This run uses the IHP SG13G2 PDK with a modified .lib file. The gates' delay, capacitance and power values were changed, so the results differ from those of the original IHP SG13G2. The other PDK files (.lef, .gds, wire RC) are unchanged.

==> src/rtl/seg_scan_ctrl_pkg.sv <==
// Shared definitions for the seven-segment scan controller: scan state
// encoding, the all-segments-off pattern and counter sizing.
package seg_scan_ctrl_pkg;

    // Scan phase within one digit slot.
    typedef enum logic {
        ST_BLANK = 1'b0,
        ST_SHOW  = 1'b1
    } scan_state_e;

    // Active-low segment bus with every segment dark.
    localparam logic [6:0] SEG_OFF = 7'h7F;

    // Width of a counter that must reach refresh_div-1; never narrower than 1 bit.
    function automatic int cnt_width(input int refresh_div);
        return (refresh_div > 1) ? $clog2(refresh_div) : 1;
    endfunction

endpackage

==> src/rtl/seg_scan_ctrl_hex7seg.sv <==
// Team hex-to-seven-segment decoder. Active-low outputs, bit0 = a ... bit6 = g.
module seg_scan_ctrl_hex7seg
    import seg_scan_ctrl_pkg::*;
(
    input  logic [3:0] nibble_i,
    output logic [6:0] seg_o
);

    // Pure lookup from hex digit to active-low segment pattern.
    always_comb begin
        seg_o = SEG_OFF;
        case (nibble_i)
            4'h0: seg_o = 7'h40;
            4'h1: seg_o = 7'h79;
            4'h2: seg_o = 7'h24;
            4'h3: seg_o = 7'h30;
            4'h4: seg_o = 7'h19;
            4'h5: seg_o = 7'h12;
            4'h6: seg_o = 7'h02;
            4'h7: seg_o = 7'h78;
            4'h8: seg_o = 7'h00;
            4'h9: seg_o = 7'h10;
            4'hA: seg_o = 7'h08;
            4'hB: seg_o = 7'h03;
            4'hC: seg_o = 7'h46;
            4'hD: seg_o = 7'h21;
            4'hE: seg_o = 7'h06;
            4'hF: seg_o = 7'h0E;
            default: seg_o = SEG_OFF;
        endcase
    end

endmodule

==> src/rtl/seg_scan_ctrl.sv <==
// Time-multiplexed scan controller for common-anode seven-segment digits.
// Each digit slot is a short all-dark BLANK phase (ghosting guard) followed
// by a SHOW phase with that digit's anode driven. The displayed value is
// double-buffered and only swaps in at the frame boundary, so a frame is
// never painted from two different values.
//
// Load handshake: load is a valid-only strobe with no ready (the controller
// can always accept). A cycle with load=1 copies valueIn into the shadow and
// marks it pending; later loads overwrite it. At the frame boundary a
// pending shadow moves into the display register and loadAck pulses in the
// same cycle as frameTick. A load on the boundary cycle itself lands after
// the swap and stays pending for the following frame.
//
// dbgState mirrors the scan FSM state (0 = BLANK, 1 = SHOW) for checkers.
module seg_scan_ctrl
    import seg_scan_ctrl_pkg::*;
#(
    parameter int NUM_DIGITS   = 4,
    parameter int REFRESH_DIV  = 50000,
    parameter int BLANK_CYCLES = 16
) (
    input  logic                    clk,
    input  logic                    rst_n,
    input  logic                    load,
    input  logic [4*NUM_DIGITS-1:0] valueIn,
    input  logic                    lzSuppress,
    input  logic [NUM_DIGITS-1:0]   digitEn,
    output logic                    loadAck,
    output logic                    frameTick,
    output logic [NUM_DIGITS-1:0]   anodeN,
    output logic [6:0]              segN,
    output logic                    dbgState
);

    localparam int CW = cnt_width(REFRESH_DIV);
    localparam int IW = $clog2(NUM_DIGITS);
    localparam int VW = 4 * NUM_DIGITS;

    localparam logic [CW-1:0] CNT_BLANK_LAST = CW'(BLANK_CYCLES - 1);
    localparam logic [CW-1:0] CNT_SLOT_LAST  = CW'(REFRESH_DIV - 1);
    localparam logic [IW-1:0] IDX_LAST       = IW'(NUM_DIGITS - 1);

    // Scan sequencing state.
    scan_state_e       state_q, state_d;
    logic [CW-1:0]     cnt_q, cnt_d;
    logic [IW-1:0]     idx_q, idx_d;
    logic              boundary;

    // Value buffering.
    logic [VW-1:0]     disp_q, disp_d;
    logic [VW-1:0]     shadow_q, shadow_d;
    logic              pend_q, pend_d;

    // Registered outputs and decoder feed.
    logic              tick_q, tick_d;
    logic              ack_q, ack_d;
    logic [NUM_DIGITS-1:0] anode_q, anode_d;
    logic              blank_q, blank_d;
    logic [3:0]        nib_q, nib_d;
    logic [NUM_DIGITS-1:0] upper_zero;
    logic [6:0]        seg_dec;

    // All state and output registers; reset lands in digit 0 BLANK, dark.
    always_ff @(posedge clk or negedge rst_n) begin
        if (!rst_n) begin
            state_q  <= ST_BLANK;
            cnt_q    <= '0;
            idx_q    <= '0;
            disp_q   <= '0;
            shadow_q <= '0;
            pend_q   <= 1'b0;
            tick_q   <= 1'b0;
            ack_q    <= 1'b0;
            anode_q  <= '1;
            blank_q  <= 1'b1;
            nib_q    <= '0;
        end else begin
            state_q  <= state_d;
            cnt_q    <= cnt_d;
            idx_q    <= idx_d;
            disp_q   <= disp_d;
            shadow_q <= shadow_d;
            pend_q   <= pend_d;
            tick_q   <= tick_d;
            ack_q    <= ack_d;
            anode_q  <= anode_d;
            blank_q  <= blank_d;
            nib_q    <= nib_d;
        end
    end

    // Slot sequencing: BLANK for BLANK_CYCLES, then SHOW until the slot ends.
    always_comb begin
        state_d  = state_q;
        cnt_d    = cnt_q + 1'b1;
        idx_d    = idx_q;
        boundary = 1'b0;
        case (state_q)
            ST_BLANK: begin
                if (cnt_q == CNT_BLANK_LAST) begin
                    state_d = ST_SHOW;
                end
            end
            ST_SHOW: begin
                if (cnt_q == CNT_SLOT_LAST) begin
                    state_d  = ST_BLANK;
                    cnt_d    = '0;
                    idx_d    = (idx_q == IDX_LAST) ? '0 : idx_q + 1'b1;
                    boundary = (idx_q == IDX_LAST);
                end
            end
            default: begin
                state_d = ST_BLANK;
                cnt_d   = '0;
                idx_d   = '0;
            end
        endcase
    end

    // Shadow capture and frame-boundary swap; a same-cycle load wins over the clear.
    always_comb begin
        disp_d   = disp_q;
        shadow_d = shadow_q;
        pend_d   = pend_q;
        ack_d    = 1'b0;
        tick_d   = boundary;
        if (boundary && pend_q) begin
            disp_d = shadow_q;
            pend_d = 1'b0;
            ack_d  = 1'b1;
        end
        if (load) begin
            shadow_d = valueIn;
            pend_d   = 1'b1;
        end
    end

    // upper_zero[k]: every display nibble from digit k up to the top is zero.
    always_comb begin
        upper_zero = '1;
        for (int k = 0; k < NUM_DIGITS; k++) begin
            for (int j = 0; j < NUM_DIGITS; j++) begin
                if (j >= k && disp_d[4*j +: 4] != 4'h0) begin
                    upper_zero[k] = 1'b0;
                end
            end
        end
    end

    // Next anode pattern, routed nibble and blank flag, aligned with next state.
    always_comb begin
        anode_d = '1;
        nib_d   = disp_d[4*idx_d +: 4];
        blank_d = 1'b1;
        if (state_d == ST_SHOW) begin
            anode_d[idx_d] = 1'b0;
            blank_d = !digitEn[idx_d] ||
                      (lzSuppress && (idx_d != '0) && upper_zero[idx_d]);
        end
    end

    seg_scan_ctrl_hex7seg u_dec (
        .nibble_i (nib_q),
        .seg_o    (seg_dec)
    );

    assign segN      = blank_q ? SEG_OFF : seg_dec;
    assign anodeN    = anode_q;
    assign frameTick = tick_q;
    assign loadAck   = ack_q;
    assign dbgState  = state_q;

endmodule
==> config.mk <==
export PLATFORM = ihp-sg13g2
export DESIGN_NAME = seg_scan_ctrl
export DESIGN_NICKNAME = d
export VERILOG_FILES = /design/src/rtl/seg_scan_ctrl_pkg.sv /design/src/rtl/seg_scan_ctrl_hex7seg.sv /design/src/rtl/seg_scan_ctrl.sv
export SDC_FILE = /design/constraint.sdc
export NUM_CORES = 1
export LEC_CHECK = 0
export ABC_AREA = 1
export BUFFER_PORTS_ARGS = -buffer_cell sg13g2_buf_1
export CORE_MARGIN = 24
export CORE_UTILIZATION = 60
export DETAILED_ROUTE_END_ITERATION = 6
export GPL_TIMING_DRIVEN = 0
export LIB_FILES = /design/modified/sg13g2_stdcell_typ_1p20V_25C.lib
export PLACE_DENSITY = 0.85
export SETUP_SLACK_MARGIN = 0.05
export SLEW_MARGIN = 5
export SYNTH_ARGS = -nofsm -noshare
export SYNTH_HDL_FRONTEND = slang
export SYNTH_SLANG_ARGS = --single-unit
==> constraint.sdc <==
create_clock -name clk -period 3.2 [get_ports clk]
set_clock_uncertainty 0.05 [all_clocks]
set_input_delay 0.64 -clock clk [delete_from_list [all_inputs] [get_ports clk]]
set_output_delay 0.64 -clock clk [all_outputs]
set_load 0.02 [all_outputs]
==> ihp-sg13g2_excerpts/config.mk <==
# Some lines of ihp-sg13g2/config.mk
# The design's config.mk overrides what is set with ?=.
export DONT_USE_CELLS += \
sg13g2_lgcp_1 \
sg13g2_sighold \
sg13g2_slgcp_1 \
sg13g2_dfrbp_2
export IO_PLACER_V ?= Metal2
export IO_PLACER_H ?= Metal3
export CORE_MARGIN ?= 17.5
export PLACE_DENSITY ?= 0.65
export MIN_ROUTING_LAYER    ?= Metal2
export MAX_ROUTING_LAYER    ?= Metal5
==> ihp-sg13g2_excerpts/tech.lef <==
# Some lines of ihp-sg13g2/lef/sg13g2_tech.lef
LAYER Metal1
  TYPE ROUTING ;
  DIRECTION HORIZONTAL ;
  PITCH 0.42 ;
  WIDTH 0.16 ;
END Metal1
LAYER Metal2
  TYPE ROUTING ;
  DIRECTION VERTICAL ;
  PITCH 0.48 ;
  WIDTH 0.20 ;
END Metal2
LAYER Metal3
  TYPE ROUTING ;
  DIRECTION HORIZONTAL ;
  PITCH 0.42 ;
  WIDTH 0.20 ;
END Metal3
LAYER Metal4
  TYPE ROUTING ;
  DIRECTION VERTICAL ;
  PITCH 0.48 ;
  WIDTH 0.20 ;
END Metal4
LAYER Metal5
  TYPE ROUTING ;
  DIRECTION HORIZONTAL ;
  PITCH 0.42 ;
  WIDTH 0.20 ;
END Metal5
# Some lines of ihp-sg13g2/lef/sg13g2_stdcell.lef
SITE CoreSite
  CLASS CORE ;
  SIZE 0.48 BY 3.78 ;
END CoreSite
==> ihp-sg13g2_excerpts/setRC.tcl <==
# Some lines of ihp-sg13g2/setRC.tcl
# kohm/um and pF/um, for estimates until the routed wires are extracted.
set_layer_rc -layer Metal2 -resistance 2.53519E-03 -capacitance 1.69121E-04
set_layer_rc -layer Metal3 -resistance 1.54329E-03 -capacitance 1.82832E-04
set_layer_rc -layer Metal4 -resistance 6.31424E-04 -capacitance 1.66454E-04
set_layer_rc -layer Metal5 -resistance 6.84051E-04 -capacitance 8.57431E-05
set_wire_rc -signal -resistance 2.07259E-03 -capacitance 1.73072E-04
set_wire_rc -clock -resistance 2.48603E-03 -capacitance 1.44812E-04
==> ihp-sg13g2_excerpts/modified/cells.lib <==
/* modified .lib (not the original values) */
/* Excerpt of the modified library that the flow read. It holds, for a selection of cell families,
   the type with the most instances after synthesis of run 1. It also covers part of the worst setup
   path after synthesis of run 1. Some of that path's arcs have their delay table, with only the
   index points near the path's slews and loads. Where several tables fit an arc's edges, the
   slowest sets its delay; tables that set no delay on this path are left out. Further tables are
   examples, with their first few index points only. Other cells, attributes and tables are omitted.
   */
/* /design/modified/sg13g2_stdcell_typ_1p20V_25C.lib (modified) */
library (sg13g2_stdcell_typ_1p20V_25C) {
  delay_model : table_lookup;
  capacitive_load_unit (1,pf);
  leakage_power_unit : "1pW";
  time_unit : "1ns";
  voltage_unit : "1V";
  nom_voltage : 1.2;
  power_lut_template (POWER_7x7ds1) {
    variable_1 : input_transition_time;
    variable_2 : total_output_net_capacitance;
  }
  lu_table_template (TIMING_DELAY_7x7ds1) {
    variable_1 : input_net_transition;
    variable_2 : total_output_net_capacitance;
  }
  power_lut_template (passive_POWER_7x1ds1) {
    variable_1 : input_transition_time;
  }
  cell (sg13g2_a21oi_1) {
    area : 9.072;
    cell_leakage_power : 83.5682;
    pin (Y) {
      direction : "output";
      function : "!((A1*A2)+B1)";
      timing () {
        related_pin : "A1";
        timing_sense : negative_unate;
        timing_type : combinational;
        cell_fall (TIMING_DELAY_7x7ds1) {
          index_1 ("0.0186, 0.0966, 0.174");
          index_2 ("0.001, 0.0234, 0.039");
          values ( \
            "0.0335641, 0.114135, 0.168558", \
            "0.0583377, 0.149844, 0.204757", \
            "0.0738364, 0.181251, 0.239219" \
          );
        }
      }
      internal_power () {
        related_pin : "B1";
        rise_power (POWER_7x7ds1) {
          index_1 ("0.0186, 0.0966, 0.174");
          index_2 ("0.001, 0.0234, 0.039");
          values ( \
            "0.00119058, 0.00142813, 0.00140621", \
            "0.00115902, 0.00129601, 0.0013215", \
            "0.00124078, 0.00125537, 0.00128696" \
          );
        }
      }
    }
    pin (A1) {
      direction : "input";
      capacitance : 0.0029235;
      rise_capacitance : 0.00289634;
      fall_capacitance : 0.00295066;
    }
    pin (A2) {
      direction : "input";
      capacitance : 0.00295801;
      rise_capacitance : 0.00300295;
      fall_capacitance : 0.00291307;
    }
    pin (B1) {
      direction : "input";
      capacitance : 0.00279194;
      rise_capacitance : 0.00286034;
      fall_capacitance : 0.00272356;
    }
  }
  cell (sg13g2_a21oi_2) {
    area : 14.5152;
    pin (Y) {
      direction : "output";
      function : "!((A1*A2)+B1)";
      timing () {
        related_pin : "B1";
        timing_sense : negative_unate;
        timing_type : combinational;
        when : "(A1 * !A2)";
        cell_rise (TIMING_DELAY_7x7ds1) {
          index_1 ("0.0186, 0.0966");
          index_2 ("0.001, 0.0468");
          values ( \
            "0.0341693, 0.150618", \
            "0.0561462, 0.180569" \
          );
        }
      }
    }
    pin (A1) {
      direction : "input";
      capacitance : 0.00563865;
      rise_capacitance : 0.00558537;
      fall_capacitance : 0.00569192;
    }
    pin (A2) {
      direction : "input";
      capacitance : 0.00589787;
      rise_capacitance : 0.00598622;
      fall_capacitance : 0.00580952;
    }
    pin (B1) {
      direction : "input";
      capacitance : 0.00547091;
      rise_capacitance : 0.0056082;
      fall_capacitance : 0.0053336;
    }
  }
  cell (sg13g2_buf_1) {
    area : 7.2576;
    cell_leakage_power : 50.7458;
    pin (X) {
      direction : "output";
      function : "A";
    }
    pin (A) {
      direction : "input";
      capacitance : 0.00276134;
      rise_capacitance : 0.00279713;
      fall_capacitance : 0.00272554;
    }
  }
  cell (sg13g2_buf_8) {
    area : 23.5872;
    pin (X) {
      direction : "output";
      function : "A";
      timing () {
        related_pin : "A";
        timing_sense : positive_unate;
        timing_type : combinational;
        cell_rise (TIMING_DELAY_7x7ds1) {
          index_1 ("0.0966, 0.174, 0.3294");
          index_2 ("0.001, 0.1872, 0.312");
          values ( \
            "0.0955521, 0.171049, 0.215641", \
            "0.120642, 0.198141, 0.242638", \
            "0.156921, 0.238973, 0.283109" \
          );
        }
      }
    }
    pin (A) {
      direction : "input";
      capacitance : 0.0104503;
      rise_capacitance : 0.0106248;
      fall_capacitance : 0.0102757;
    }
  }
  cell (sg13g2_dfrbpq_1) {
    area : 48.9888;
    cell_leakage_power : 199.101;
    pin (Q) {
      direction : "output";
      function : "IQ";
      timing () {
        related_pin : "CLK";
        timing_sense : non_unate;
        timing_type : rising_edge;
        cell_rise (TIMING_DELAY_7x7ds1) {
          index_1 ("0.0186, 0.0966, 0.174");
          index_2 ("0.001, 0.0234");
          values ( \
            "0.207895, 0.294669", \
            "0.257864, 0.345404", \
            "0.292004, 0.379383" \
          );
        }
      }
    }
    pin (CLK) {
      direction : "input";
      capacitance : 0.00229883;
      rise_capacitance : 0.00246456;
      fall_capacitance : 0.00210549;
      internal_power () {
        rise_power (passive_POWER_7x1ds1) {
          index_1 ("0.0186, 0.0966, 0.174");
          values ( \
            "0.00596527, 0.00575667, 0.00577093" \
          );
        }
      }
    }
    pin (D) {
      direction : "input";
      capacitance : 0.00117828;
      rise_capacitance : 0.00116991;
      fall_capacitance : 0.00118667;
    }
    pin (RESET_B) {
      direction : "input";
      capacitance : 0.00422193;
      rise_capacitance : 0.00423017;
      fall_capacitance : 0.00421506;
    }
    ff (IQ,IQN) {
      clear : "RESET_B'";
      clocked_on : "CLK";
      next_state : "D";
    }
  }
  cell (sg13g2_inv_1) {
    area : 5.4432;
    cell_leakage_power : 37.1719;
    pin (Y) {
      direction : "output";
      function : "!(A)";
      timing () {
        related_pin : "A";
        timing_sense : negative_unate;
        timing_type : combinational;
        cell_rise (TIMING_DELAY_7x7ds1) {
          index_1 ("0.0186, 0.0966, 0.174");
          index_2 ("0.001, 0.0234, 0.039");
          values ( \
            "0.0246776, 0.101876, 0.153764", \
            "0.0478001, 0.152855, 0.20681", \
            "0.0593512, 0.193236, 0.253484" \
          );
        }
      }
    }
    pin (A) {
      direction : "input";
      capacitance : 0.00341227;
      rise_capacitance : 0.00347385;
      fall_capacitance : 0.00335069;
    }
  }
  cell (sg13g2_mux2_1) {
    area : 18.144;
    cell_leakage_power : 130.56;
    pin (X) {
      direction : "output";
      function : "(!S*A0)+(S*A1)";
      timing () {
        related_pin : "A0";
        timing_sense : positive_unate;
        timing_type : combinational;
        cell_rise (TIMING_DELAY_7x7ds1) {
          index_1 ("0.0186, 0.0966, 0.174");
          index_2 ("0.001, 0.0234, 0.039");
          values ( \
            "0.0816506, 0.154637, 0.200513", \
            "0.118354, 0.191684, 0.23766", \
            "0.14333, 0.217583, 0.263707" \
          );
        }
      }
    }
    pin (A0) {
      direction : "input";
      capacitance : 0.00347569;
      rise_capacitance : 0.00352876;
      fall_capacitance : 0.0034226;
    }
    pin (A1) {
      direction : "input";
      capacitance : 0.00360576;
      rise_capacitance : 0.00365862;
      fall_capacitance : 0.0035529;
    }
    pin (S) {
      direction : "input";
      capacitance : 0.00631289;
      rise_capacitance : 0.00637074;
      fall_capacitance : 0.00625504;
    }
  }
  cell (sg13g2_nand2_1) {
    area : 7.2576;
    cell_leakage_power : 58.4968;
    pin (Y) {
      direction : "output";
      function : "!(A*B)";
    }
    pin (A) {
      direction : "input";
      capacitance : 0.00271277;
      rise_capacitance : 0.00275198;
      fall_capacitance : 0.00267357;
    }
    pin (B) {
      direction : "input";
      capacitance : 0.00279943;
      rise_capacitance : 0.00291027;
      fall_capacitance : 0.00268859;
    }
  }
  cell (sg13g2_nand2_2) {
    area : 10.8864;
    pin (Y) {
      direction : "output";
      function : "!(A*B)";
      timing () {
        related_pin : "B";
        timing_sense : negative_unate;
        timing_type : combinational;
        cell_fall (TIMING_DELAY_7x7ds1) {
          index_1 ("0.0186, 0.0966, 0.174");
          index_2 ("0.001, 0.0468");
          values ( \
            "0.0399124, 0.15849", \
            "0.068253, 0.202482", \
            "0.0841643, 0.240027" \
          );
        }
      }
    }
    pin (A) {
      direction : "input";
      capacitance : 0.00525612;
      rise_capacitance : 0.00534317;
      fall_capacitance : 0.00516909;
    }
    pin (B) {
      direction : "input";
      capacitance : 0.00537034;
      rise_capacitance : 0.00559517;
      fall_capacitance : 0.00514551;
    }
  }
  cell (sg13g2_nor2_1) {
    area : 7.2576;
    cell_leakage_power : 34.8279;
    pin (Y) {
      direction : "output";
      function : "!(A+B)";
      internal_power () {
        related_pin : "B";
        rise_power (POWER_7x7ds1) {
          index_1 ("0.0186, 0.0966, 0.174");
          index_2 ("0.001, 0.0234");
          values ( \
            "0.00161027, 0.00191146", \
            "0.00155014, 0.00172886", \
            "0.00166122, 0.00171292" \
          );
        }
      }
    }
    pin (A) {
      direction : "input";
      capacitance : 0.00346638;
      rise_capacitance : 0.00343389;
      fall_capacitance : 0.00349887;
    }
    pin (B) {
      direction : "input";
      capacitance : 0.00332773;
      rise_capacitance : 0.00341176;
      fall_capacitance : 0.00324369;
    }
  }
  cell (sg13g2_nor2_2) {
    area : 10.8864;
    pin (Y) {
      direction : "output";
      function : "!(A+B)";
      timing () {
        related_pin : "B";
        timing_sense : negative_unate;
        timing_type : combinational;
        cell_rise (TIMING_DELAY_7x7ds1) {
          index_1 ("0.0186, 0.0966, 0.174, 0.3294");
          index_2 ("0.001, 0.0234, 0.039");
          values ( \
            "0.0276442, 0.0883923, 0.129028", \
            "0.0459106, 0.118585, 0.160133", \
            "0.0553099, 0.143836, 0.189058", \
            "0.0683452, 0.182447, 0.237351" \
          );
        }
      }
    }
    pin (A) {
      direction : "input";
      capacitance : 0.00661578;
      rise_capacitance : 0.00656366;
      fall_capacitance : 0.00666791;
    }
    pin (B) {
      direction : "input";
      capacitance : 0.00638892;
      rise_capacitance : 0.00655628;
      fall_capacitance : 0.00622156;
    }
  }
  cell (sg13g2_nor3_1) {
    area : 9.072;
    pin (Y) {
      direction : "output";
      function : "!(A+B+C)";
      timing () {
        related_pin : "A";
        timing_sense : negative_unate;
        timing_type : combinational;
        cell_rise (TIMING_DELAY_7x7ds1) {
          index_1 ("0.0186, 0.0966");
          index_2 ("0.001, 0.0234");
          values ( \
            "0.0683223, 0.245286", \
            "0.0910826, 0.269656" \
          );
        }
      }
    }
    pin (A) {
      direction : "input";
      capacitance : 0.00343252;
      rise_capacitance : 0.00338595;
      fall_capacitance : 0.00347907;
    }
    pin (B) {
      direction : "input";
      capacitance : 0.00344538;
      rise_capacitance : 0.00343442;
      fall_capacitance : 0.00345634;
    }
    pin (C) {
      direction : "input";
      capacitance : 0.00330459;
      rise_capacitance : 0.00339285;
      fall_capacitance : 0.00321633;
    }
  }
  cell (sg13g2_o21ai_1) {
    area : 9.072;
    cell_leakage_power : 48.1232;
    pin (Y) {
      direction : "output";
      function : "!((A1+A2)*B1)";
      timing () {
        related_pin : "A1";
        timing_sense : negative_unate;
        timing_type : combinational;
        cell_rise (TIMING_DELAY_7x7ds1) {
          index_1 ("0.0186, 0.0966");
          index_2 ("0.001, 0.0234");
          values ( \
            "0.090236, 0.301896", \
            "0.12872, 0.345643" \
          );
        }
      }
    }
    pin (A1) {
      direction : "input";
      capacitance : 0.00377614;
      rise_capacitance : 0.00387988;
      fall_capacitance : 0.00367239;
    }
    pin (A2) {
      direction : "input";
      capacitance : 0.00374147;
      rise_capacitance : 0.00395084;
      fall_capacitance : 0.0035321;
    }
    pin (B1) {
      direction : "input";
      capacitance : 0.00359479;
      rise_capacitance : 0.00369557;
      fall_capacitance : 0.003494;
    }
  }
  cell (sg13g2_or3_1) {
    area : 12.7008;
    cell_leakage_power : 47.55;
    pin (X) {
      direction : "output";
      function : "(A+B+C)";
      timing () {
        related_pin : "A";
        timing_sense : positive_unate;
        timing_type : combinational;
        cell_rise (TIMING_DELAY_7x7ds1) {
          index_1 ("0.0186, 0.0966");
          index_2 ("0.001, 0.0234");
          values ( \
            "0.0774677, 0.158636", \
            "0.12653, 0.208172" \
          );
        }
      }
    }
    pin (A) {
      direction : "input";
      capacitance : 0.00233481;
      rise_capacitance : 0.00234433;
      fall_capacitance : 0.00232529;
    }
    pin (B) {
      direction : "input";
      capacitance : 0.00227487;
      rise_capacitance : 0.00230794;
      fall_capacitance : 0.00224179;
    }
    pin (C) {
      direction : "input";
      capacitance : 0.00216277;
      rise_capacitance : 0.00224945;
      fall_capacitance : 0.0020761;
    }
  }
  cell (sg13g2_xnor2_1) {
    area : 14.5152;
    cell_leakage_power : 128.546;
    pin (Y) {
      direction : "output";
      function : "!(A^B)";
      timing () {
        related_pin : "A";
        timing_sense : non_unate;
        timing_type : combinational;
        cell_rise (TIMING_DELAY_7x7ds1) {
          index_1 ("0.0186, 0.0966, 0.174");
          index_2 ("0.001, 0.0234");
          values ( \
            "0.056028, 0.192007", \
            "0.0843959, 0.22514", \
            "0.102019, 0.253758" \
          );
        }
      }
    }
    pin (A) {
      direction : "input";
      capacitance : 0.00713967;
      rise_capacitance : 0.00718182;
      fall_capacitance : 0.00709752;
    }
    pin (B) {
      direction : "input";
      capacitance : 0.00646215;
      rise_capacitance : 0.0064892;
      fall_capacitance : 0.0064351;
    }
  }
}
# results with the modified .lib
* Cells and area after synthesis of run 1, for the excerpt's cell types
** Cells by type
- dfrbpq_1 :: number 63, area 3086.3 um^2
- inv_1 :: number 49, area 266.7 um^2
- nor2_1 :: number 44, area 319.3 um^2
- a21oi_1 :: number 37, area 335.7 um^2
- nor3_1 :: number 20, area 181.4 um^2
- mux2_1 :: number 13, area 235.9 um^2
- nand2_1 :: number 13, area 94.3 um^2
- o21ai_1 :: number 11, area 99.8 um^2
- nand2_2 :: number 7, area 76.2 um^2
- xnor2_1 :: number 4, area 58.1 um^2
- nor2_2 :: number 4, area 43.5 um^2
- a21oi_2 :: number 3, area 43.5 um^2
- buf_1 :: number 3, area 21.8 um^2
- buf_8 :: number 1, area 23.6 um^2
- or3_1 :: number 1, area 12.7 um^2
- other types (10) :: number 36, area 402.6 um^2
- total :: number 309, area 5301.5 um^2

* Worst setup path after synthesis of run 1, arc by arc
No wires, ideal clock.
** Start of the path
- Kind :: register to register
- Clock arrival at the launching flip-flop :: 0.0000 ns
** Arc by arc
- dfrbpq_1 :: arc CLK -> Q, edges rise -> rise, input slew 0.0000 ns, output load 0.0157 pF, arc delay 0.2528 ns
- nand2_2 :: arc B -> Y, edges rise -> fall, input slew 0.0978 ns, output load 0.0158 pF, arc delay 0.1121 ns
- nor3_2 :: arc C -> Y, edges fall -> rise, input slew 0.0811 ns, output load 0.0213 pF, arc delay 0.1413 ns
- nand2_2 :: arc B -> Y, edges rise -> fall, input slew 0.1535 ns, output load 0.0155 pF, arc delay 0.1275 ns
- nor3_2 :: arc C -> Y, edges fall -> rise, input slew 0.0850 ns, output load 0.0153 pF, arc delay 0.1179 ns
- nand2_2 :: arc A -> Y, edges rise -> fall, input slew 0.1230 ns, output load 0.0317 pF, arc delay 0.1659 ns
- nor2_2 :: arc B -> Y, edges fall -> rise, input slew 0.1392 ns, output load 0.0337 pF, arc delay 0.1613 ns
- buf_8 :: arc A -> X, edges rise -> rise, input slew 0.1488 ns, output load 0.0434 pF, arc delay 0.1300 ns
- nor2b_2 :: arc A -> Y, edges rise -> fall, input slew 0.0412 ns, output load 0.0053 pF, arc delay 0.0282 ns
- a21oi_2 :: arc B1 -> Y, edges fall -> rise, input slew 0.0235 ns, output load 0.0088 pF, arc delay 0.0555 ns
- nand2_2 :: arc A -> Y, edges rise -> fall, input slew 0.0538 ns, output load 0.0035 pF, arc delay 0.0513 ns
- nor3_1 :: arc A -> Y, edges fall -> rise, input slew 0.0356 ns, output load 0.0029 pF, arc delay 0.0883 ns
- a21oi_1 :: arc A1 -> Y, edges rise -> fall, input slew 0.0710 ns, output load 0.0012 pF, arc delay 0.0510 ns
** End of the path
- Arrival time :: 1.4830 ns
- Required time :: 2.9876 ns
- Slack :: 1.5045 ns

# results with the modified .lib
==> flow_summary.yaml, run 1 <==
run_status:
  outcome: "finished with violations"
  violations: "fanout limit"
detailed_routing:
  viasPerCell: 6.150
  drcViolationCount: 0
  vias: 2343
  first_iter_violations: 138
  routed_wl_mm: 8.923
  wl_per_cell_um: 23.42
  drtAntennaViolNets: 0
  first_pass_iters: 4
timing:
  rsz0062_at_grt: "no"
  fmax_mhz: 434.2
  setup_viol_count_final: 0
  drv_fanout: 1
  fin_crit_ns: 2.303
  relSlewSlack_pct: 90.44
  finalSetupTns_ns: 0
  period_share_pct: 71.97
  finalMaxSlewViolations: 0
  worstMarginPinSlew_ns: 0.2397
  hold_viol_final: 0
cts:
  cts_max_path_buffers: 2
  cts_tree: "built"
  clock_latency_ns: 0.36
  ctsResizeCount: 0
  cts_sinks: 63
  cts_setup_buffers: 0
  clockRootBuffer: "buf_4"
  clk_pin_slew_ns: 0.03
  cts_hold_buf: 0
  h-tree-depth: 4
  numCtsBuffers: 17
floorplan:
  die_width_um: 142
  start_util_pct: 62.44
  core-area_um2: 8491
  ios: 38
  die-area_um2: 20160
  rows: 24
  n_tap_cell: 0
  die_y_um: 142
worst_setup_path:
  cp.required_ns: 3.35
  cpMostUsedCell: "nand2_2"
  start_kind: "register"
  slowest_stage: "dfrbpq_1"
  end_kind: "register"
  path_cells: "nand2_2 -> nor3_2 -> nand2_2 -> nor3_2 -> nand2_2 -> buf_1 -> nor2_2 -> buf_8 -> buf_1 -> nor2b_1 -> a21oi_2 -> a21oi_1 -> o21ai_1 -> nand2_1"
  worst-endpoint-arrival_ns: 2.45
  crit_fanout: 8
  crit_type: "reg -> reg"
  critPathMaxStageDelay_ns: 0.28
  crit_family: "simple AND/OR/NAND/NOR gates"
  cp_num_buf_inv: 3
synth:
  avgSynthCellArea_um2: 17.16
  ys_ff_latch: 63
  syn-num-nets: 333
  synth_top_area_share_pct: 58.22
  yosys_warnings: 1
  seq_area_frac_synth_pct: 58.22
  synth_largest_area_cell: "dfrbpq_1"
  syn_area_um2: 5302
  synth_cell_types: 25
  synthCells: 309
  synth_commonest_cells: "dfrbpq_1, inv_1, nor2_1, a21oi_1, nor3_1"
  synth_most_common_cell: "dfrbpq_1"
  synth_ff_type: "dfrbpq_1"
  synthTopCellsByArea: "dfrbpq_1, a21oi_1, nor2_1"
pwr:
  irDropWorstVdd_mv: 1.198
  pwr_density_cell_nw_per_um2: 171.4
  p_total_mw: 1.044
  p_leak_nw: 105.3
final_layout:
  fin_util_pct: 71.75
  final_nets: 406
  final_cells: 381
  antenna_cells: 0
  drive_above_1_share_pct: 9.974
  syn_to_final_growth_pct: 14.92
grt:
  grt_pass1_vias: 2364
  grt_overflow_total: 0
  grtUsageTotal_pct: 6.503
  grt_start_max_net_pins: 17
  grt_pass1_wl_mm: 14.47
  antenna_found_initial: 0
min_path:
  hold_class: "reg -> reg"
placed_design:
  hpwl_mm: 6.833
  dp_cells: 363
  port_buffers: 36
  place_congestion: 0.5304
flow_run:
  maxCapViolations: 0
==> power by group <==
part           switching (mW)  total, mW  internal (mW)
clock network           0.205      0.419          0.214
logic                  0.0243     0.0393         0.0150
registers             0.00743      0.586          0.579
total                   0.237       1.04          0.807
==> path summary, 6_finish.rpt <==
path | slack, ns | startpoint | to | cells after the start
worst max register to register | 0.90 | cnt_q[0] | nib_q[3] | 14
max in group asynchronous | 1.91 | rst_n | nib_q[0] | 4
min in group asynchronous | 0.67 | rst_n | shadow_q[4] | 2
worst min register to register | 0.31 | cnt_q[6] | cnt_q[6] | 2
worst max-delay path | 0.90 | cnt_q[0] | nib_q[3] | 14
worst min-delay path | 0.31 | cnt_q[6] | cnt_q[6] | 2
==> kinds of logic after synthesis <==
family / Yosys count / share of synthesized area (%)
buffers and inverters: 53 / 5.887
flip-flops: 63 / 58.22
XOR/XNOR: 6 / 1.643
multiplexers: 13 / 4.449
AND/OR/NAND/NOR: 119 / 19.95
AO/OA/AOI/OAI: 55 / 9.854
==> sequential cells by signal (all words and copies together), names as in the netlist <==
| name | cells |
|---|---|
| loadAck | 1 |
| blank_q | 1 |
| nib_q | 4 |
| shadow_q | 16 |
| disp_q | 16 |
| pend_q | 1 |
| idx_q | 2 |
| frameTick | 1 |
| anodeN | 4 |
| cnt_q | 16 |
| dbgState | 1 |
==> cell usage in the layout (no fill, tap or decap) <==
master,count
a21oi_1,37
a21oi_2,3
a22oi_1,4
buf_1,58
buf_4,1
buf_8,17
dfrbpq_1,63
inv_1,49
mux2_1,13
nand2_1,13
nand2_2,7
nand2b_1,2
nand3_1,6
nand4_1,4
nor2_1,44
nor2_2,4
nor2b_1,9
nor2b_2,1
nor3_1,20
nor3_2,4
nor4_1,3
nor4_2,1
o21ai_1,11
or3_1,1
xnor2_1,4
xor2_1,2
==> stage by stage <==
stage | setup slack [ns] | instance area [um2] | hold WS [ns]
2_1_floorplan | 1.505 | 5302 | 0.2704
3_3_place_gp | 0.8652 | 5563 | 0.2859
3_5_place_dp | 0.9413 | 5694 | 0.2969
4_1_cts | 0.9005 | 6093 | 0.3124
5_1_grt | 0.6791 | 6093 | 0.3285
6_report | 0.8971 | 6093 | 0.3075
==> final cells by class <==
cell class                      count  area [um2]
Sequential cell                    63        3086
Fill cell                         378        2399
Multi-Input combinational cell    193        1903
Clock buffer                       18       399.2
Timing Repair Buffer               54       391.9
Inverter                           49       266.7
Buffer                              4       45.36
==> routing by layer <==
| layer | track usage [%] | vias to the layer above | wire (um) |
|---|---|---|---|
| Metal4 | 0.09335 | 0 | 257 |
| Metal1 | - | 1221 | - |
| Metal3 | 10.22 | 60 | 4075 |
| Metal2 | 16.41 | 1062 | 4589 |
| Metal5 | 0 | - | 0 |
==> worst reg2reg max path, delay by kind of cell, from the launching register on <==
| family | cells | stage delay (ns) |
|---|---|---|
| and+or+nand+nor | 8 | 1.08 |
| buffers and inverters | 3 | 0.50 |
| DFF | 1 | 0.28 |
| AOI/OAI and AO/OA | 3 | 0.22 |
(Power assumes the default switching activity.)
==> inputs of run 2 (changes only) <==
CORE_UTILIZATION = 57   (was 60)
PLACE_DENSITY = 0.81   (was 0.85)
clock period = 2.2 ns   (was 3.2 ns; I/O delays follow)
# results with the modified .lib
==> run 2 against run 1 <==
The flow still finishes with violations (fanout limit). Fmax up 16%. Sequential share of layout area is 0.52 points lower. Sequential power is 45% higher. Die area increased by 3.5%. Via count shrank 2.9%. Combinational power rose by 45%. Critical path type unchanged.
==> flow_summary.yaml, run 2 (synthesis results as in run 1) <==
final_layout:
  fin_util_pct: 70.69
  final_cells: 388
  multi_input_area_um2: 1911
  final_common_cell: "dfrbpq_1"
  ff_latch_area_um2: 3086
  final_cell_mix: "dfrbpq_1, buf_1, inv_1"
  antenna_cells: 0
  final_nets: 413
  final_area_um2: 6156
  drive_above_1_share_pct: 11.08
  syn_to_final_growth_pct: 16.12
  fillers: 422
  top_regs: "cnt_q: 16 flops, disp_q: 16 flops, shadow_q: 16 flops"
grt:
  use_metal4_pct: 0
  grt_start_max_net_pins: 17
  grt_use_metal3_pct: 10.03
  antenna_found_initial: 0
  grt_pass1_vias: 2396
  grt_overflow_total: 0
  use_metal2_pct: 14.46
  grt_pass1_wl_mm: 14.47
  busiest_layer: "Metal2"
  grtUsageTotal_pct: 6.007
floorplan:
  n_tap_cell: 0
  die-area_um2: 20860
  core-area_um2: 8709
  rows: 24
  die_width_um: 144.4
  ios: 38
  die_y_um: 144.4
  start_util_pct: 60.88
placed_design:
  port_buffers: 36
  place_congestion: 0.4825
  dp_cells: 364
  hpwl_mm: 6.639
  place_worst_setup_slack_ns: -0.02049
  place_area_um2: 5701
run_status:
  outcome: "finished with violations"
  violations: "fanout limit"
timing:
  hold_viol_final: 0
  worstMarginPinSlew_ns: 0.2615
  layout_setup_ws_ns: 0.2108
  fin_crit_ns: 1.989
  finalMaxSlewViolations: 0
  fmax_mhz: 502.7
  drv_fanout: 1
  rsz0062_at_grt: "no"
  relSlewSlack_pct: 89.57
  period_share_pct: 90.42
  setup_viol_count_final: 0
worst_setup_path:
  cpMostUsedCell: "nand2_2"
  end_kind: "register"
  cp_num_buf_inv: 4
  slowest_stage: "dfrbpq_1"
  critPathMaxStageDelay_ns: 0.28
  path_cells: "inv_1 -> nor3_1 -> nand2_2 -> nor3_2 -> nand2_2 -> buf_2 -> nor2_2 -> buf_8 -> buf_2 -> nor2b_2 -> a21oi_2 -> nand2_2 -> nor3_1 -> a21oi_1"
  crit_type: "reg -> reg"
  start_kind: "register"
  crit_family: "simple AND/OR/NAND/NOR gates"
  cp.required_ns: 2.35
  crit_fanout: 8
  worst-endpoint-arrival_ns: 2.14
pwr:
  irDropWorstVdd_mv: 2.050
  pwr_density_cell_nw_per_um2: 246.8
  p_total_mw: 1.520
  p_leak_nw: 109.3
cts:
  clockRootBuffer: "buf_4"
  cts_max_path_buffers: 2
  cts_sinks: 63
  clk_pin_slew_ns: 0.03
  cts_hold_buf: 0
  clock_latency_ns: 0.36
  h-tree-depth: 4
  numCtsBuffers: 17
  cts_tree: "built"
detailed_routing:
  routed_wl_mm: 8.651
  first_pass_iters: 4
  drcViolationCount: 0
  vias: 2276
  drtAntennaViolNets: 0
  viasPerCell: 5.866
  wl_per_cell_um: 22.30
  first_iter_violations: 157
flow_run:
  maxCapViolations: 0
min_path:
  hold_class: "in -> reg"
==> run 2: changes by cell type in the layout (fill, tap and decap cells not counted) <==
cell	previous run	this run
buf_1	58	62
buf_2	0	3
nand2_1	13	12
nand2_2	7	8
nor2_1	44	43
nor2_2	4	5
==> run 2: stage by stage <==
step / setup TNS (ns) / hold slack (ns)
4_1_cts: 0 / 0.2127
3_5_place_dp: -0.04246 / 0.2893
6_report: 0 / 0.2285
2_1_floorplan: 0 / 0.2704
5_1_grt: 0 / 0.1977
3_3_place_gp: 0 / 0.2848
==> run 2: power breakdown <==
| group | switching, mW | internal, mW | total (mW) |
|---|---|---|---|
| sequential | 0.0107 | 0.842 | 0.852 |
| clock | 0.299 | 0.311 | 0.610 |
| combinational | 0.0352 | 0.0219 | 0.0571 |
==> run 2: path summary, 6_finish.rpt <==
check / from / endpoint / slack [ns] / cells past startpoint
hold / removal: valueIn[13] / shadow_q[13] / 0.23 / 3
hold reg to reg: cnt_q[6] / cnt_q[6] / 0.30 / 2
max in group asynchronous: rst_n / cnt_q[10] / 1.14 / 4
setup / recovery: cnt_q[14] / blank_q / 0.21 / 14
setup reg to reg: cnt_q[14] / blank_q / 0.21 / 14
min in group asynchronous: rst_n / shadow_q[7] / 0.41 / 2
==> run 2: repair_timing <==
item | in CTS | in global routing
setup buffers | 1 | 5
pin swaps | 1 | 3
gates resized for setup | 0 | 5
endpoints found under the setup margin | 4 | 5
==> run 2: per-layer routing <==
layer	vias up	wire (um)	share of wire, %
Metal1	1226	-	-
Metal2	1005	4414	51
Metal3	43	3978	46
Metal4	2	245	2.8
Metal5	-	13	0.15
==> run 2: layout make-up <==
| type | count | share of cell area [%] |
|---|---|---|
| flip-flops and latches | 63 | 50.13 |
| plain buffers | 4 | 0.7368 |
| repair buffers | 61 | 7.280 |
| inverters | 49 | 4.332 |
| multi-input cells | 193 | 31.03 |
| clock buffers | 18 | 6.484 |
==> run 2: worst register-to-register path, stage by stage (launching register included) <==
cell,delay (ns)
dfrbpq_1,0.28
inv_1,0.09
nor3_1,0.17
nand2_2,0.15
nor3_2,0.16
nand2_2,0.10
buf_2,0.14
nor2_2,0.11
buf_8,0.11
buf_2,0.13
nor2b_2,0.05
a21oi_2,0.07
nand2_2,0.06
nor3_1,0.11
a21oi_1,0.07
==> inputs of run 3 (changes only) <==
CELL_PAD_IN_SITES_DETAIL_PLACEMENT = 1   (was not set)
CELL_PAD_IN_SITES_GLOBAL_PLACEMENT = 2   (was not set)
CORE_UTILIZATION = 39   (was 57)
PLACE_DENSITY = not set   (was 0.81)
PLACE_DENSITY_LB_ADDON = 0.1   (was not set)
# results with the modified .lib
==> run 3 against run 2 <==
The run still ends with fanout limit unresolved. Non-clock buffer count increased by 3. Power increased by 0.73%. First-iteration DRC count decreased by 50%. Wire length increased by 17%. Register-to-register slack improved by 0.02 ns. Combinational power increased by 3.5%.
==> flow_summary.yaml, run 3 (synthesis results as in run 1) <==
run_status:
  outcome: "finished with violations"
  violations: "fanout limit"
min_path:
  hold_class: "in -> reg"
grt:
  grtUsageTotal_pct: 5.441
  grt_overflow_total: 0
  grt_pass1_vias: 2596
  antenna_found_initial: 0
  grt_pass1_wl_mm: 16.13
  grt_start_max_net_pins: 17
worst_setup_path:
  crit_fanout: 8
  start_kind: "register"
  end_kind: "register"
  path_cells: "nand2_2 -> nor3_2 -> nand2_2 -> nor3_2 -> nand2_2 -> buf_4 -> nor2_2 -> buf_8 -> buf_2 -> nor2b_2 -> a21oi_2 -> nand2_2 -> nor3_1 -> a21oi_1"
  cp_num_buf_inv: 3
  worst-endpoint-arrival_ns: 2.13
  cpMostUsedCell: "nand2_2"
  critPathMaxStageDelay_ns: 0.28
  crit_family: "simple AND/OR/NAND/NOR gates"
  rrSetupSlack_ns: 0.23
  slowest_stage: "dfrbpq_1"
  crit_type: "reg -> reg"
  cp.required_ns: 2.36
final_layout:
  final_cell_mix: "buf_1, dfrbpq_1, inv_1"
  syn_to_final_growth_pct: 16.77
  final_cells: 391
  final_common_cell: "buf_1"
  antenna_cells: 0
  drive_above_1_share_pct: 11.76
  top_regs: "cnt_q: 16 flops, disp_q: 16 flops, shadow_q: 16 flops"
  fin_util_pct: 47.00
  final_nets: 416
cts:
  cts_tree: "built"
  numCtsBuffers: 17
  clockRootBuffer: "buf_4"
  clock_latency_ns: 0.37
  clk_pin_slew_ns: 0.03
  cts_sinks: 63
  h-tree-depth: 4
  cts_hold_buf: 0
  cts_max_path_buffers: 2
floorplan:
  ios: 38
  n_tap_cell: 0
  die-area_um2: 27090
  rows: 30
  die_width_um: 164.6
  start_util_pct: 40.25
  core-area_um2: 13170
  die_y_um: 164.6
detailed_routing:
  routed_wl_mm: 10.12
  first_pass_iters: 4
  vias: 2284
  viasPerCell: 5.841
  drcViolationCount: 0
  wl_per_cell_um: 25.88
  drtAntennaViolNets: 0
  first_iter_violations: 79
placed_design:
  hpwl_mm: 7.911
  place_worst_setup_slack_ns: -0.1564
  dp_cells: 365
  port_buffers: 36
  place_congestion: 0.4731
timing:
  fin_hold_ws_ns: 0.2262
  worstMarginPinSlew_ns: 0.2710
  period_share_pct: 89.44
  fmax_mhz: 508.2
  fin_crit_ns: 1.968
  layout_setup_ws_ns: 0.2324
  finalMaxSlewViolations: 0
  hold_viol_final: 0
  rsz0062_at_grt: "no"
  relSlewSlack_pct: 89.19
  setup_viol_count_final: 0
  drv_fanout: 1
pwr:
  p_leak_nw: 260.7
  pwr_density_cell_nw_per_um2: 247.3
  irDropWorstVdd_mv: 2.358
flow_run:
  maxCapViolations: 0
run 3: what timing repair did:
action	4_1_cts	5_1_grt
resized for setup	1	7
pin swaps	2	4
setup buffers	2	6
setup endpoints to repair	11	8
run 3: power by group:
part           total, mW  internal (mW)  switching, mW
Clock              0.619          0.311          0.308
Sequential         0.852          0.842         0.0108
Combinational     0.0591         0.0221         0.0370
Total               1.53           1.17          0.356
run 3: cell type report:
type	count	area, um2
fillers	884	6982
flip-flops and latches	63	3088
multi-input cells	193	1914
repair buffers	64	477.2
clock buffers	18	399.2
inverters	49	266.7
plain buffers	4	45.36
run 3: path summary, 6_finish.rpt:
check / startpoint / cells past startpoint / endpoint
max: cnt_q[0] / 14 / blank_q
min: valueIn[11] / 3 / shadow_q[11]
max reg2reg: cnt_q[0] / 14 / blank_q
min reg2reg: disp_q[11] / 2 / disp_q[11]
max in group asynchronous: rst_n / 4 / disp_q[0]
min in group asynchronous: rst_n / 2 / shadow_q[4]
run 3: stage by stage:
| step | area, um2 | setup TNS [ns] | power (mW) |
|---|---|---|---|
| after global placement | 5563 | -4.271 | 0.9156 |
| after CTS | 6125 | 0 | 1.550 |
| after floorplan | 5302 | 0 | 0.8848 |
| after detailed placement | 5708 | -0.6341 | 0.9213 |
| after global routing | 6191 | 0 | 1.608 |
| final | 6191 | 0 | 1.531 |
run 3: layer usage:
| layer | part of all wire, % | wire length, um | up-vias | global-route usage (%) |
|---|---|---|---|---|
| Metal5 | 0 | 0 | - | 0 |
| Metal3 | 50 | 5088 | 7 | 9.667 |
| Metal1 | - | - | 1234 | - |
| Metal4 | 0.20 | 20 | 0 | 0 |
| Metal2 | 50 | 5012 | 1043 | 12.36 |
run 3: worst reg2reg max path, stage by stage, from the launching register on:
cell,delay (ns)
dfrbpq_1,0.28
nand2_2,0.12
nor3_2,0.14
nand2_2,0.12
nor3_2,0.14
nand2_2,0.11
buf_4,0.13
nor2_2,0.11
buf_8,0.11
buf_2,0.14
nor2b_2,0.05
a21oi_2,0.07
nand2_2,0.06
nor3_1,0.12
a21oi_1,0.07
